==> config.mk <==
export PLATFORM = asap7
export DESIGN_NAME = bcd_scan_decoder
export DESIGN_NICKNAME = d
export VERILOG_FILES = /design/src/rtl/bcd_scan_decoder.sv
export SDC_FILE = /design/constraint.sdc
export NUM_CORES = 1
export LEC_CHECK = 0
export ABC_AREA = 1
export BUFFER_PORTS_ARGS = -buffer_cell BUFx2_ASAP7_75t_R
export CORE_MARGIN = 1
export CORE_UTILIZATION = 50
export CORNER = BC
export CTS_BUF_LIST = BUFx4_ASAP7_75t_R
export DETAILED_ROUTE_END_ITERATION = 8
export MAX_ROUTING_LAYER = M5
export PLACE_DENSITY = 0.69
export SYNTH_ARGS = -nofsm -noshare
export SYNTH_HDL_FRONTEND = slang
export SYNTH_SLANG_ARGS = --single-unit
==> constraint.sdc <==
# times in ps, capacitances in fF
create_clock -name clk -period 490 [get_ports clk]
set_clock_uncertainty 20 [all_clocks]
set_input_delay 122.5 -clock clk [delete_from_list [all_inputs] [get_ports clk]]
set_output_delay 122.5 -clock clk [all_outputs]
set_load 2 [all_outputs]
==> src/rtl/bcd_scan_decoder.sv <==
// Registered active-low one-cold code decoder with valid/ready input, out-of-range
// error flag and counter, and an auto-scan mode that walks every line at a fixed dwell.
module bcd_scan_decoder #(
  parameter int IN_W  = 4,
  parameter int OUT_N = 10,
  parameter int DWELL = 3,
  parameter int ERR_W = 8,
  localparam int IDX_W = (OUT_N > 1) ? $clog2(OUT_N) : 1
) (
  input  logic             clk,
  input  logic             rst,
  input  logic             in_valid,
  output logic             in_ready,
  input  logic [IN_W-1:0]  in_code,
  input  logic             mode,
  input  logic             blank,
  output logic [OUT_N-1:0] dec_n,
  output logic             out_valid,
  output logic             err,
  output logic [ERR_W-1:0] err_cnt,
  output logic [IDX_W-1:0] scan_idx
);

  localparam int DW_W = $clog2(DWELL + 1);
  localparam logic [DW_W-1:0]  DW_LAST  = DW_W'(DWELL - 1);
  localparam logic [IDX_W-1:0] IDX_LAST = IDX_W'(OUT_N - 1);
  localparam logic [IN_W:0]    OUT_N_C  = (IN_W + 1)'(OUT_N);
  localparam logic [OUT_N-1:0] ONE      = OUT_N'(1);

  if (OUT_N > 2**IN_W || OUT_N < 1) begin : g_bad_out_n
    $error("bcd_scan_decoder: OUT_N must be in 1..2**IN_W");
  end
  if (DWELL < 1) begin : g_bad_dwell
    $error("bcd_scan_decoder: DWELL must be >= 1");
  end

  typedef enum logic [1:0] {S_IDLE, S_HOLD, S_SCAN} state_t;

  state_t           state, state_nx;
  logic [IN_W-1:0]  hold_code, hold_code_nx;
  logic [DW_W-1:0]  dwell_cnt, dwell_nx;
  logic [IDX_W-1:0] scan_idx_nx;
  logic [OUT_N-1:0] dec_n_nx;
  logic             out_valid_nx, err_nx;
  logic [ERR_W-1:0] err_cnt_nx;
  logic             xfer, code_ok;

  assign in_ready = !rst && !mode && (state != S_SCAN);
  assign xfer     = in_valid && in_ready;
  assign code_ok  = {1'b0, in_code} < OUT_N_C;

  always_ff @(posedge clk) begin
    if (rst) state <= S_IDLE;
    else     state <= state_nx;
  end

  always_comb begin
    state_nx = state;
    case (state)
      S_IDLE, S_HOLD: begin
        if (mode)      state_nx = S_SCAN;
        else if (xfer) state_nx = code_ok ? S_HOLD : S_IDLE;
      end
      S_SCAN:  if (!mode) state_nx = S_IDLE;
      default: state_nx = S_IDLE;
    endcase
  end

  always_comb begin
    hold_code_nx = hold_code;
    dwell_nx     = '0;
    scan_idx_nx  = '0;
    err_nx       = 1'b0;
    err_cnt_nx   = err_cnt;
    dec_n_nx     = '1;
    out_valid_nx = 1'b0;

    if (xfer) begin
      if (code_ok) begin
        hold_code_nx = in_code;
      end else begin
        err_nx = 1'b1;
        if (err_cnt != '1) err_cnt_nx = err_cnt + 1'b1;
      end
    end

    // Counters reset to zero on scan entry and exit; they only run while staying in SCAN.
    if (state == S_SCAN && state_nx == S_SCAN) begin
      if (dwell_cnt == DW_LAST) begin
        dwell_nx    = '0;
        scan_idx_nx = (scan_idx == IDX_LAST) ? '0 : scan_idx + 1'b1;
      end else begin
        dwell_nx    = dwell_cnt + 1'b1;
        scan_idx_nx = scan_idx;
      end
    end

    if (!blank) begin
      case (state_nx)
        S_HOLD: begin
          dec_n_nx     = ~(ONE << hold_code_nx);
          out_valid_nx = 1'b1;
        end
        S_SCAN: begin
          dec_n_nx     = ~(ONE << scan_idx_nx);
          out_valid_nx = 1'b1;
        end
        default: ;
      endcase
    end
  end

  always_ff @(posedge clk) begin
    if (rst) begin
      hold_code <= '0;
      dwell_cnt <= '0;
      scan_idx  <= '0;
      dec_n     <= '1;
      out_valid <= 1'b0;
      err       <= 1'b0;
      err_cnt   <= '0;
    end else begin
      hold_code <= hold_code_nx;
      dwell_cnt <= dwell_nx;
      scan_idx  <= scan_idx_nx;
      dec_n     <= dec_n_nx;
      out_valid <= out_valid_nx;
      err       <= err_nx;
      err_cnt   <= err_cnt_nx;
    end
  end

endmodule

# Yosys cells after proc, flatten, opt, wreduce, memory -nomap -nowiden
# Cells that the tools add are included.
# classes
add_sub_neg	3
n_mul	0
n_div	0
magnitude_cmp	1
n_eq_ne	8
shift	2
n_mux	13
bitwise_logic	5
n_reduce_logical	13
# op_table
cell	n
$mux W4	5
$not A10 Y10	2
$pmux W10 S2	1
$shl A1 B4 Y10 const A	2
$add A8 B1 Y8 const B	1
$ne A8 B8 Y1 const B	1
$reduce_or A2 Y1	4
$eq A2 B2 Y1 const B	3
$mux W2	3
$add A4 B1 Y4 const B	1
$eq A2 B1 Y1 const B	2
$eq A4 B4 Y1 const B	1
$logic_and A1 B1 Y1	4
$lt A4 B4 Y1 const B	1
$pmux W2 S2	1
$mux W1	3
$not A1 Y1	3
$reduce_and A3 Y1	1
$reduce_or A3 Y1	1
$add A2 B1 Y2 const B	1
$logic_not A1 Y1	2
$logic_not A2 Y1	1
$ne A2 B2 Y1 const B	1
# word_totals
reg_bits	32
latch_bits	0
ramBits	0
mem_bits_ro	0
output_inout_bits	25
elab_cells	53
n_memories	0

# Logic depth before layout (Yosys ltp)
# Gate-level depths: netlist of run 1.
# logic_depth
ltp_word	13
mapped_depth	10

# Worst setup path after synthesis of run 1
# OpenSTA, ideal clock, no wires.
# synth_timing
path_type	input port to output port
from	input port rst
to	output port in_ready
t_arrival_ps	174.0
required_ps	347.5
slack_ps	173.5
cell_stages	4
path_buffers	1
path_cell_list	BUFx6f > NOR2x2 > INVx1 > NOR2x1
# synth_via
elab_chain_cells	3
# synth_lines
element	line_no	text
start, declared	11	input logic rst,
$logic_not A1 Y1	48	assign in_ready = !rst && !mode && (state != S_SCAN);
$logic_and A1 B1 Y1 (2 in a row)	48	
end, declared	13	output logic in_ready,
# Every way passes these cells.

# Final worst setup path of run 1
# Ends and elaborated chain as after synthesis.

==> results summary, run 1 <==
The data arrival at the endpoint of the critical path came out at 234 ps. The run finished with clean final reports. Entering global routing, the biggest net connects 16 pins. The number of library cell types mapped by synthesis is 24. In this run the vertical extent of the chip is 9.83 µm. After synthesis, the most frequently instantiated cells are INVx1, NAND2x1, DFFHQNx1. For this run, the number of Yosys warnings is 1. The power density normalized to cell area is 5500 nW/µm². The number of inserted diodes is 0. For this design the static power due to leakage is 20.7 nW. The half-perimeter wire length of the detailed placement result is 393 µm. Counting tap cells, the placed design contains a total of ~340 instances. The maximum operating frequency is roughly 2.7 GHz. The number of clock sinks came out at 32. The headroom to the max-slew limit came out at between 70% and 80%.

The global-route total usage across every layer is 8.41%. The clock root buffer master is BUFx4. The required time reported for the critical path endpoint is 348 ps. The total net switching power came out at 0.0557 mW. TritonCTS built the clock tree.

The post-synth design cell area is between 30 and 40 µm². The floorplan step defined a core boundary enclosing 58.8 µm². The number of clock buffers inserted by TritonCTS came out at 5. The number of max-slew violations in the final report came out at 0. The placed standard-cell area is 34.1 µm². In the final layout, the multi-input gates occupy 18.5 µm². The share of the clock period used by the worst path after layout came out at 76.8%. The net count of the finished layout is 298. For this run, the leading register cell type out of synthesis is DFFHQNx1. Of all cell types, the one taking the most synthesized area is DFFHQNx1. After clock tree synthesis, the clock-pin slew on the worst setup and hold paths is 16 ps. The average detailed-routed wire length per instance came out at around 1.4 µm. The capturing element type of the critical path is an output pin. The number of filler cells placed in the layout is 341. The first detailed-routing pass took 2 iterations. The H-tree was split into 2 levels. The final worst hold slack came out at roughly 24 ps.

The die outline area came out at 96.6 µm². For this run the aggregate overflow at the end of global routing stands at 0. Subtracting the final worst setup slack from the clock period gives 376 ps.

In the final layout, the share of cells above drive strength 1 is 22.1%. The wire length reported by the detailed router came out at ~470 µm. The sum of negative setup slack is 0 ps.

The first global-routing pass estimated 816 µm of wire. The remaining antenna violation count after routing is 0. The count of hold buffers inserted by post-cts repair came out at 0. The number of buffers between clock root and the deepest sink is 2. In the post-route analysis, the smallest setup slack over all paths is 114 ps. The highest net fanout along the worst path is 15. The area of all placed cells without fillers is roughly 35 µm². The sequential power share came out at 53.0%. The share of synthesized area in the top cell type comes to slightly above 30%. The design internal power came out at 0.136 mW. The total area of sequential cells came out at 9.33 µm². The number of hold violations in the final report came out at 0. The worst setup path is of the in -> out kind. The count of final setup violators came out at 0.

The count of mapped cells out of synthesis is 256. The number of gates resized after CTS came out at 0. Setup repair after global routing left no endpoint under its margin. The share of total power consumed by net switching came out at 29.1%. The class of the worst hold path is reg -> reg. The synthesized area divided by synthesized cell count is 0.120 µm². The routed layout has 1961 vias. The routed length on M2 came out at ~190 µm. The slew at the pin closest to its max-slew limit is 90.7 ps. Of the total power, combinational logic draws about 14%. The sum of M4 wire segment lengths after detailed routing is around 30 µm. The later pin in the worst-skew pair is clocked with a latency of approximately 40 ps. Dividing the detail-routed via count by the number of cells gives around 5.7. The number of global-route vias before repair came out at 1857. The weighted congestion at the end of routability-driven global placement is 0.568.

The number of primary I/O pins came out at 34. Measured on the finished design, the core utilization comes to 59.2%. The number of rows in the core area came out at 28. The detailed router finished its first iteration with 6 violations. The die boundary width is 9.83 µm. Compared with the post-synthesis result, the final layout area differs by 13.5%. The number of flip-flops and latches in the synthesized netlist came out at 32. Post-CTS timing repair inserted 0 buffers for setup. After synthesis, the cell types taking the most area are DFFHQNx1, OAI21x1, AOI21x1. The initial utilization of the core area, before any placement, comes to 52.1%. The share of power burned in the clock network is 32.4%.

The share of the Yosys chip area taken by registers is 30.5%. In the detailed route, the total length drawn on M3 is 234 µm. Power comes to roughly 0.19 mW. The max-cap check violation count is 0. After detailed routing, the number of remaining DRC violations is 0. Among all cell types in the netlist, the one instantiated most often is INVx1. The element type at the critical path start is a primary input. The quantity of I/O buffers inserted on ports is 33.

The total nets after synthesis is approximately 270. In the synthesized netlist the async set-or-reset flop fraction comes to 0%. The finished layout holds 346 standard cells, fillers aside. The setup slack after placement came out at 115 ps. The peak ir drop on the vdd network came out at 1450 µV.
==> layout by cell type, fill, tap and decap left out <==
cell / n
AND2x2: 5
AND2x4: 1
AND3x1: 3
AND4x1: 1
AO21x1: 2
AOI211x1: 1
AOI21x1: 28
BUFx2: 33
BUFx4: 5
DFFHQNx1: 32
INVx1: 43
INVx2: 8
INVx4: 1
NAND2x1: 37
NAND2x2: 2
NAND3x1: 14
NAND3x2: 1
NOR2x1: 31
NOR2x2: 2
NOR3x1: 2
OA21x2: 3
OAI21x1: 31
OR4x1: 1
XOR2x2: 3
==> worst max-delay path: stages <==
cell	delay (ps)
BUFx2	33
NOR2x2	18
INVx1	11
NOR2x1	19
BUFx2	23
==> state kept, by name, summed over array words and instances (netlist names) <==
name,cells
dec_n,10
dwell_cnt,2
err,1
err_cnt,8
hold_code,4
out_valid,1
scan_idx,4
state,2
==> layout make-up <==
type	instances	share of cell area [%]
multi-input combinational	168	53.1
sequential	32	26.8
timing repair buffer	33	6.92
inverter	49	6.50
tap	56	4.70
clock buffer	5	1.47
clock inverter	3	0.503
==> final timing paths <==
kind,depth (start not counted),from,to,slack [ps]
worst min register to register,1,dwell_cnt[1],dwell_cnt[1],24
worst min-delay path,1,dwell_cnt[1],dwell_cnt[1],24
worst max-delay path,5,rst,in_ready,114
worst max register to register,8,state[1],dec_n[3],247
==> power by group through the flow <==
stage	clock, mW	sequential (mW)	combinational (mW)
3_5_place_dp	0	0.105	0.0281
4_1_cts	0.0629	0.102	0.0281
5_1_grt	0.0659	0.102	0.0293
3_3_place_gp	0	0.105	0.0280
6_report	0.0621	0.102	0.0278
2_1_floorplan	0	0.105	0.0234
==> kinds of logic after synthesis <==
| kind of cell | share of synthesized area (%) |
|---|---|
| buf+inv | 9.28 |
| simple gates | 34.1 |
| xor+xnor | 1.57 |
| compound gates | 24.6 |
| flops | 30.5 |
==> metal layers <==
| metal | GRT usage, % | share of wire, % |
|---|---|---|
| M6 | - | 0 |
| M4 | 2.12 | 6.4 |
| M7 | - | 0 |
| M2 | 13.9 | 40 |
| M3 | 13.0 | 50 |
| M5 | 2.47 | 4.0 |
Power figures use the tool's default switching activity.
==> inputs of run 2 (changes only) <==
clock period = 350 ps   (was 490 ps; I/O delays follow)
==> run 2 against run 1 <==
Against the previous run:
- core utilization is 0.40 points higher
- die area is the same
- highest routed layer unchanged
- sequential power grew 39%
- clock power up 49%
- routed wire length is 3.0% lower
- global-route usage shrank 0.22 points
- register-to-register slack lost 130 ps
==> results summary, run 2 (same netlist as run 1, synthesis figures left out) <==
The run finished with clean final reports. CTS placed an instance of BUFx4 at the clock tree root. The number of hold violations in the final report came to 0 (unchanged).

The total via count in the routed design came out at 1961 (unchanged). The die boundary width is 9.83 µm (unchanged). The detail-routed via count per cell came out at 5.64 (-0.57%).

The required time reported for the critical path endpoint came out at 243 ps (-105 ps). The largest individual stage delay along the critical path comes from the cell BUFx2. The largest registers in the layout are dec_n: 10 flops, err_cnt: 8 flops. The highest net fanout along the worst path came to 5 (-10). The max-cap check violation count is 0 (unchanged).

The pin count of the biggest net entering global routing came out at 15 (-1). The area of the placeable core came to 58.8 µm² (unchanged). The post-detailed-route DRC marker count is 0 (unchanged). The starting DRC count in detailed routing came out at 16 (+10).

The slew at the pin closest to its max-slew limit was 89.7 ps (-1.03 ps). The design internal power came out at 0.197 mW (+45%). The number of primary I/O pins is 34 (unchanged). The data arrival at the endpoint of the critical path was 172 ps (-62 ps).

The average detailed-routed wire length per instance came out at 1.32 µm (-3.5%). The total power is 0.274 mW (+43%). The global-route total usage across every layer came to 8.19% (-0.22 points). The core occupancy in the finished layout was 59.5% (+0.40 points).

The maximum operating frequency is roughly 3.6 GHz. The combinational share of power came out at 14.4% (about the same). The weighted congestion at the end of routability-driven global placement is 0.582 (+2.5%). Leaving out fill and tap cells, the most frequent cells in the layout are INVx1, NAND2x1, BUFx2, DFFHQNx1. The peak ir drop on the vdd network came out at 2090 µV (+44%). The number of inserted diodes was 0 (unchanged). The total net switching power came out at 0.0774 mW (+39%). The headroom to the max-slew limit is 72.0% (+0.32 points). The number of max-slew violations in the final report is 0 (unchanged). Counting flops per register, the top entry is dec_n. The number of buffers between clock root and the deepest sink is 2 (unchanged). The placed cell count is 340 (+0.59%). The number of rows in the core area is 28 (unchanged). The power density normalized to cell area is 7830 nW/µm² (+42%). The wire length reported by the detailed router is 458 µm (-3.0%). The remaining antenna violation count after routing came to 0 (unchanged). The buffering stage count on the worst path with inverters included came out at 3 (unchanged). The proportion of layout cells with a drive suffix above 1 was 22.6% (+0.53 points). The library cell used most frequently in the layout, excluding fill and tap cells, is INVx1.

The worst setup path is captured at an output pin. The sequential power share came out at 51.9% (-1.1 points). After layout, the minimum clock period comes to 280 ps. The final cell count without fillers came to 348 (+0.58%).

The leakage power came out at 20.9 nW (+1.1%). The setup fix buffers added after clock tree synthesis came out at 0 (unchanged). The biggest cell delay along the critical path is 23 ps (-10 ps).

The quantity of I/O buffers inserted on ports was 33 (unchanged). The worst setup path is of the in -> out kind. The share of the clock period used by the worst path after layout came out at roughly four fifths. The total number of H-tree levels is 2 (unchanged). In this design, the critical path's most frequently occurring cell is BUFx2.

The element type at the critical path start is a primary input. The y dimension of the die is 9.83 µm (unchanged). The number of global-route vias before repair is 1879 (+1.2%). The latest clock arrival within the worst-skew pair is 41 ps (about the same). The number of clock sinks is 32 (unchanged). The area growth from synthesis to layout is 14.3%. The number of flip-flops in the largest register came out at 10 (unchanged). The half-perimeter wire length of the detailed placement result is 378 µm (-3.9%). The sum of negative setup slack is 0 ps (unchanged). The length of the first detailed-routing pass in iterations is 2 (unchanged). The critical path goes through BUFx2, NOR2x2, INVx1, NOR2x1, BUFx2. The count of hold buffers inserted by post-cts repair came out at 0 (unchanged). The M3 wire length came out at 218 µm (-6.8%). The post-CTS clock slew at the launch and capture registers of the worst setup and hold paths is 15 ps (about the same). The share of power burned in the clock network is 33.7% (+1.3 points). The number of gates resized after CTS is 0 (unchanged). TritonCTS built the clock tree. The total overflow reported by the global router came to 0 (unchanged). The count of final setup violators came out at 0 (unchanged). The die outline area came out at 96.6 µm² (unchanged). The class of the worst hold path is reg -> reg.

The first-pass GRT wire length was 792 µm (-2.9%). The post-layout net count is 300 (+0.67%). The routed length on M2 is 196 µm (+4.8%). The sum of M4 wire segment lengths after detailed routing is 26 µm (-13%). The share of total power consumed by net switching came to 28.2% (-0.88 points). The initial standard-cell utilization of the core is 52.1% (unchanged).

Setup repair after global routing left no endpoint under its margin. The final worst hold slack came to 24.0 ps (-0.392 ps). Broken down by cell family, the worst path's largest delay share belongs to buffers and inverters. The number of clock buffers inserted by TritonCTS is 5 (unchanged).
## run 2: changes by cell type in the layout (fill, tap and decap cells not counted)
| cell | previous run | this run |
|---|---|---|
| BUFx3 | 0 | 2 |
| INVx2 | 8 | 6 |
| INVx3 | 0 | 1 |
| BUFx4 | 5 | 6 |
## run 2: path summary, 6_finish.rpt
kind	from	end	slack, ps	cells after the start
hold reg to reg	dwell_cnt[1]	dwell_cnt[1]	24	1
hold / removal	dwell_cnt[1]	dwell_cnt[1]	24	1
setup reg to reg	state[1]	dec_n[6]	121	8
setup / recovery	mode	in_ready	70	5
## run 2: routing by layer
metal	vias up	track usage, %	share of wire, %
M2	994	13.9	43
M3	74	12.3	48
M6	0	-	0
M5	0	2.43	3.7
M7	-	-	0
M1	870	-	-
M4	23	2.08	5.7
## run 2: power by group through the flow
stage	combinational, mW	sequential, mW	clock (mW)
detailed placement	0.0398	0.147	0
global route	0.0415	0.142	0.0985
global placement	0.0397	0.147	0
floorplan	0.0327	0.147	0
CTS	0.0399	0.142	0.0944
finish	0.0394	0.142	0.0924
## run 2: cell type report
type                    count  area (µm²)
clock inverters             2       0.131
fillers                   378        23.8
inverters                  49        2.26
clock buffers               6       0.612
flip-flops and latches     32        9.33
repair buffers             35        2.58
well taps                  56        1.63
multi-input cells         168        18.5
## run 2: worst reg2reg max path: stages (launching register included)
cell and delay [ps]:
DFFHQNx1 44, INVx2 13, NAND2x2 14, NAND3x2 20, INVx1 28, AOI21x1 32
NAND2x2 26, OAI21x1 12, NAND3x1 11
## run 2: stage by stage
stage	setup WS (ps)	area (µm²)
floorplan	92.8	30.6
global placement	63.2	34.3
detailed placement	60.0	34.3
CTS	70.6	35.0
global route	66.9	35.0
finish	70.4	35.0
==> inputs of run 3 (changes only) <==
clock period = 295 ps   (was 350 ps; I/O delays follow)
==> run 3 against run 2 <==
Against the previous run:
- non-clock buffer count rose by 1
- sequential cell count did not move
- setup slack got worse by 34 ps
- register-to-register slack got worse by 54 ps
- total power rose by 15%
- clock power rose by 6.3%
- critical path type is now reg -> out
- largest power group unchanged
==> results summary, run 3 (same netlist as run 1, synthesis figures left out) <==
The run finished with clean final reports. The first-pass GRT wire length came out at 831 µm (+4.9%). The latest clock arrival within the worst-skew pair is 41 ps (about the same).

The total overflow reported by the global router is 0 (unchanged). The combinational share of power came out at 15.1% (+0.7 points). The sum of negative setup slack was 0 ps (unchanged). The core occupancy in the finished layout is 59.5% (about the same). The number of primary I/O pins came out at 34 (unchanged). The weighted congestion at the end of routability-driven global placement was 0.595 (+2.2%). The total number of H-tree levels is 2 (unchanged).

The die outline area was 96.6 µm² (unchanged). The average detailed-routed wire length per instance was 1.38 µm (+5.0%). The routed length on M2 is 199 µm (+1.5%). The y dimension of the die came out at 9.83 µm (unchanged). The headroom to the max-slew limit is 82.3% (+10 points). The number of hold violations in the final report is 0 (unchanged). The detail-routed via count per cell is 5.66 (+0.46%). The sequential power share came out at 53.7% (+1.8 points). The proportion of layout cells with a drive suffix above 1 came out at 22.6% (unchanged). The remaining antenna violation count after routing came out at 0 (unchanged).

The wire length reported by the detailed router came out at 481 µm (+5.0%). The path class of the tightest hold or removal check is reg -> reg. The worst register-to-register path begins at state[1].

Traced cell by cell, the critical path runs through INVx1, NOR2x1, NOR2x1, BUFx2. The quantity of I/O buffers inserted on ports is 33 (unchanged). More flip-flops sit in one register than any other, and that register is dec_n. In this run the most critical hold path is launched from dwell_cnt[1]. The final cell count without fillers is 348 (unchanged). In the final layout, the registers with the most flip-flops are dec_n: 10 flops, err_cnt: 8 flops.

For hold timing, the worst endpoint is dwell_cnt[1]. The number of flip-flops in the largest register came out at 10 (unchanged). The instance count along the most critical hold path came out at 1 (unchanged). The CTS tree is done. The die boundary width is 9.83 µm (unchanged).

The relative area change from synthesis to final layout is 14.2% (about the same). The number of rows in the core area is 28 (unchanged). After layout, the minimum clock period comes to 258 ps. Leaving out fill and tap cells, the most frequent cells in the layout are INVx1, NAND2x1, BUFx2, DFFHQNx1. The highest net fanout along the worst path was 5 (unchanged). Setup repair after global routing left no endpoint under its margin.

The sum of M4 wire segment lengths after detailed routing is 34 µm (+31%). The count of final setup violators came to 0 (unchanged). The number of max-slew violations in the final report came out at 0 (unchanged). Clock tree synthesis selected as its root buffer the cell BUFx4. The worst reg2reg path endpoint is dec_n[7]. The maximum operating frequency came out at 3.87 GHz. The total power is 0.314 mW (+15%). The worst reg-to-reg path cell count came out at 8 (unchanged).

The critical path in this run is classified as reg -> out. The starting DRC count in detailed routing is 13 (-3). The number of global-route vias before repair was 1916 (+2.0%).

The area of the placeable core is 58.8 µm² (unchanged). The max-cap check violation count came out at 0 (unchanged). The placed standard-cell area was 34.4 µm² (+0.26%). The post-CTS clock slew at the launch and capture registers of the worst setup and hold paths is 15 ps (about the same).

The setup slack on the worst flop-to-flop path came out at 67 ps (-54 ps). The number of filler cells placed in the layout came to 355 (-6.1%). The power density normalized to cell area came to 8990 nW/µm² (+15%). The post-layout net count is 301 (+0.33%). The number of clock buffers inserted by TritonCTS is 5 (unchanged). The number of buffers between clock root and the deepest sink was 2 (unchanged). The area of all placed cells without fillers is 35.0 µm² (about the same). The count of hold buffers inserted by post-cts repair was 0 (unchanged).

The global-route total usage across every layer came to 8.44% (+0.25 points). The share of total power consumed by net switching is 28.4% (+0.13 points). The initial standard-cell utilization of the core came out at 52.1% (unchanged). The placed cell count is 341 (+0.29%). On the critical path, the stage with the largest delay is an instance of DFFHQNx1.

STA classifies the critical path startpoint as a flip-flop. The M3 wire length is 229 µm (+5.0%). The leakage power is 20.9 nW (about the same). The half-perimeter wire length of the detailed placement result came out at 395 µm (+4.6%). The length of the first detailed-routing pass in iterations came to 4 (+2).

The number of clock sinks is 32 (unchanged). The total net switching power was 0.0892 mW (+15%). The pin count of the biggest net entering global routing is 15 (unchanged).

The worst setup path is captured at an output pin. The design internal power is 0.225 mW (+15%). The required time reported for the critical path endpoint came out at 201 ps (-41 ps).

The share of power burned in the clock network came to 31.2% (-2.5 points). The peak ir drop on the vdd network is 2180 µV (+4.3%). The data arrival at the endpoint of the critical path came out at 165 ps (-7 ps). The biggest cell delay along the critical path is 49 ps (+26 ps). The share of the clock period used by the worst path after layout is 87.6%.

The number of gates resized after CTS is 0 (unchanged). The post-detailed-route DRC marker count came out at 0 (unchanged). By instance count, the cell type seen most on the critical path is NOR2x1. The library cell used most frequently in the layout, excluding fill and tap cells, is INVx1.

The slew at the pin closest to its max-slew limit is 56.5 ps (-33.2 ps). The total via count in the routed design came out at 1970 (+0.46%). The setup fix buffers added after clock tree synthesis was 0 (unchanged).

The number of inserted diodes is 0 (unchanged).
run 3: cell types whose count changed in the layout (fill, tap and decap cells not counted):
cell   delta
BUFx4     -1
BUFx3     +1
INVx2     +1
INVx3     -1
run 3: worst max-delay path, delay by kind of cell (launching register included):
family,cells,cell delay [ps]
simple gates,2,37
flops,1,49
buf+inv,2,37
run 3: worst max-delay path by stage:
stage / start / to / cells after the start / slack, ps
2_1_floorplan: in_valid / dec_n[4] / 7 / 52
3_3_place_gp: in_code[2] / dec_n[9] / 9 / 35
3_5_place_dp: mode / dec_n[1] / 8 / 33
4_1_cts: state[0] / in_ready / 4 / 35
5_1_grt: state[0] / in_ready / 4 / 28
6_report: state[0] / in_ready / 4 / 37
run 3: through the flow:
stage | hold slack, ps | setup WS (ps)
5_1_grt | 26.1 | 28.5
4_1_cts | 23.9 | 35.0
6_report | 23.8 | 36.5
2_1_floorplan | 22.3 | 51.5
3_5_place_dp | 23.6 | 32.9
3_3_place_gp | 23.8 | 34.8
run 3: layer usage:
layer | global-route usage (%) | up-vias | part of all wire, %
M1 | - | 871 | -
M2 | 14.7 | 1006 | 41
M3 | 12.5 | 71 | 48
M4 | 2.25 | 22 | 7.1
M5 | 2.21 | 0 | 3.5
M6 | - | 0 | 0
M7 | - | - | 0
run 3: area by class of cell:
cell class / instances / area (µm²) / share of cell area (%)
clock buffers: 5 / 0.510 / 1.46
clock inverters: 2 / 0.117 / 0.333
inverters: 49 / 2.26 / 6.46
multi-input cells: 168 / 18.5 / 52.8
flip-flops and latches: 32 / 9.33 / 26.7
well taps: 56 / 1.63 / 4.67
repair buffers: 36 / 2.67 / 7.63
run 3: power groups by stage:
stage                     Combinational [mW]  Sequential [mW]  Clock, mW
after floorplan                       0.0389            0.174          0
after global placement                0.0478            0.174          0
after detailed placement              0.0479            0.174          0
after CTS                             0.0480            0.169      0.102
after global routing                  0.0500            0.169      0.105
final                                 0.0475            0.169     0.0982
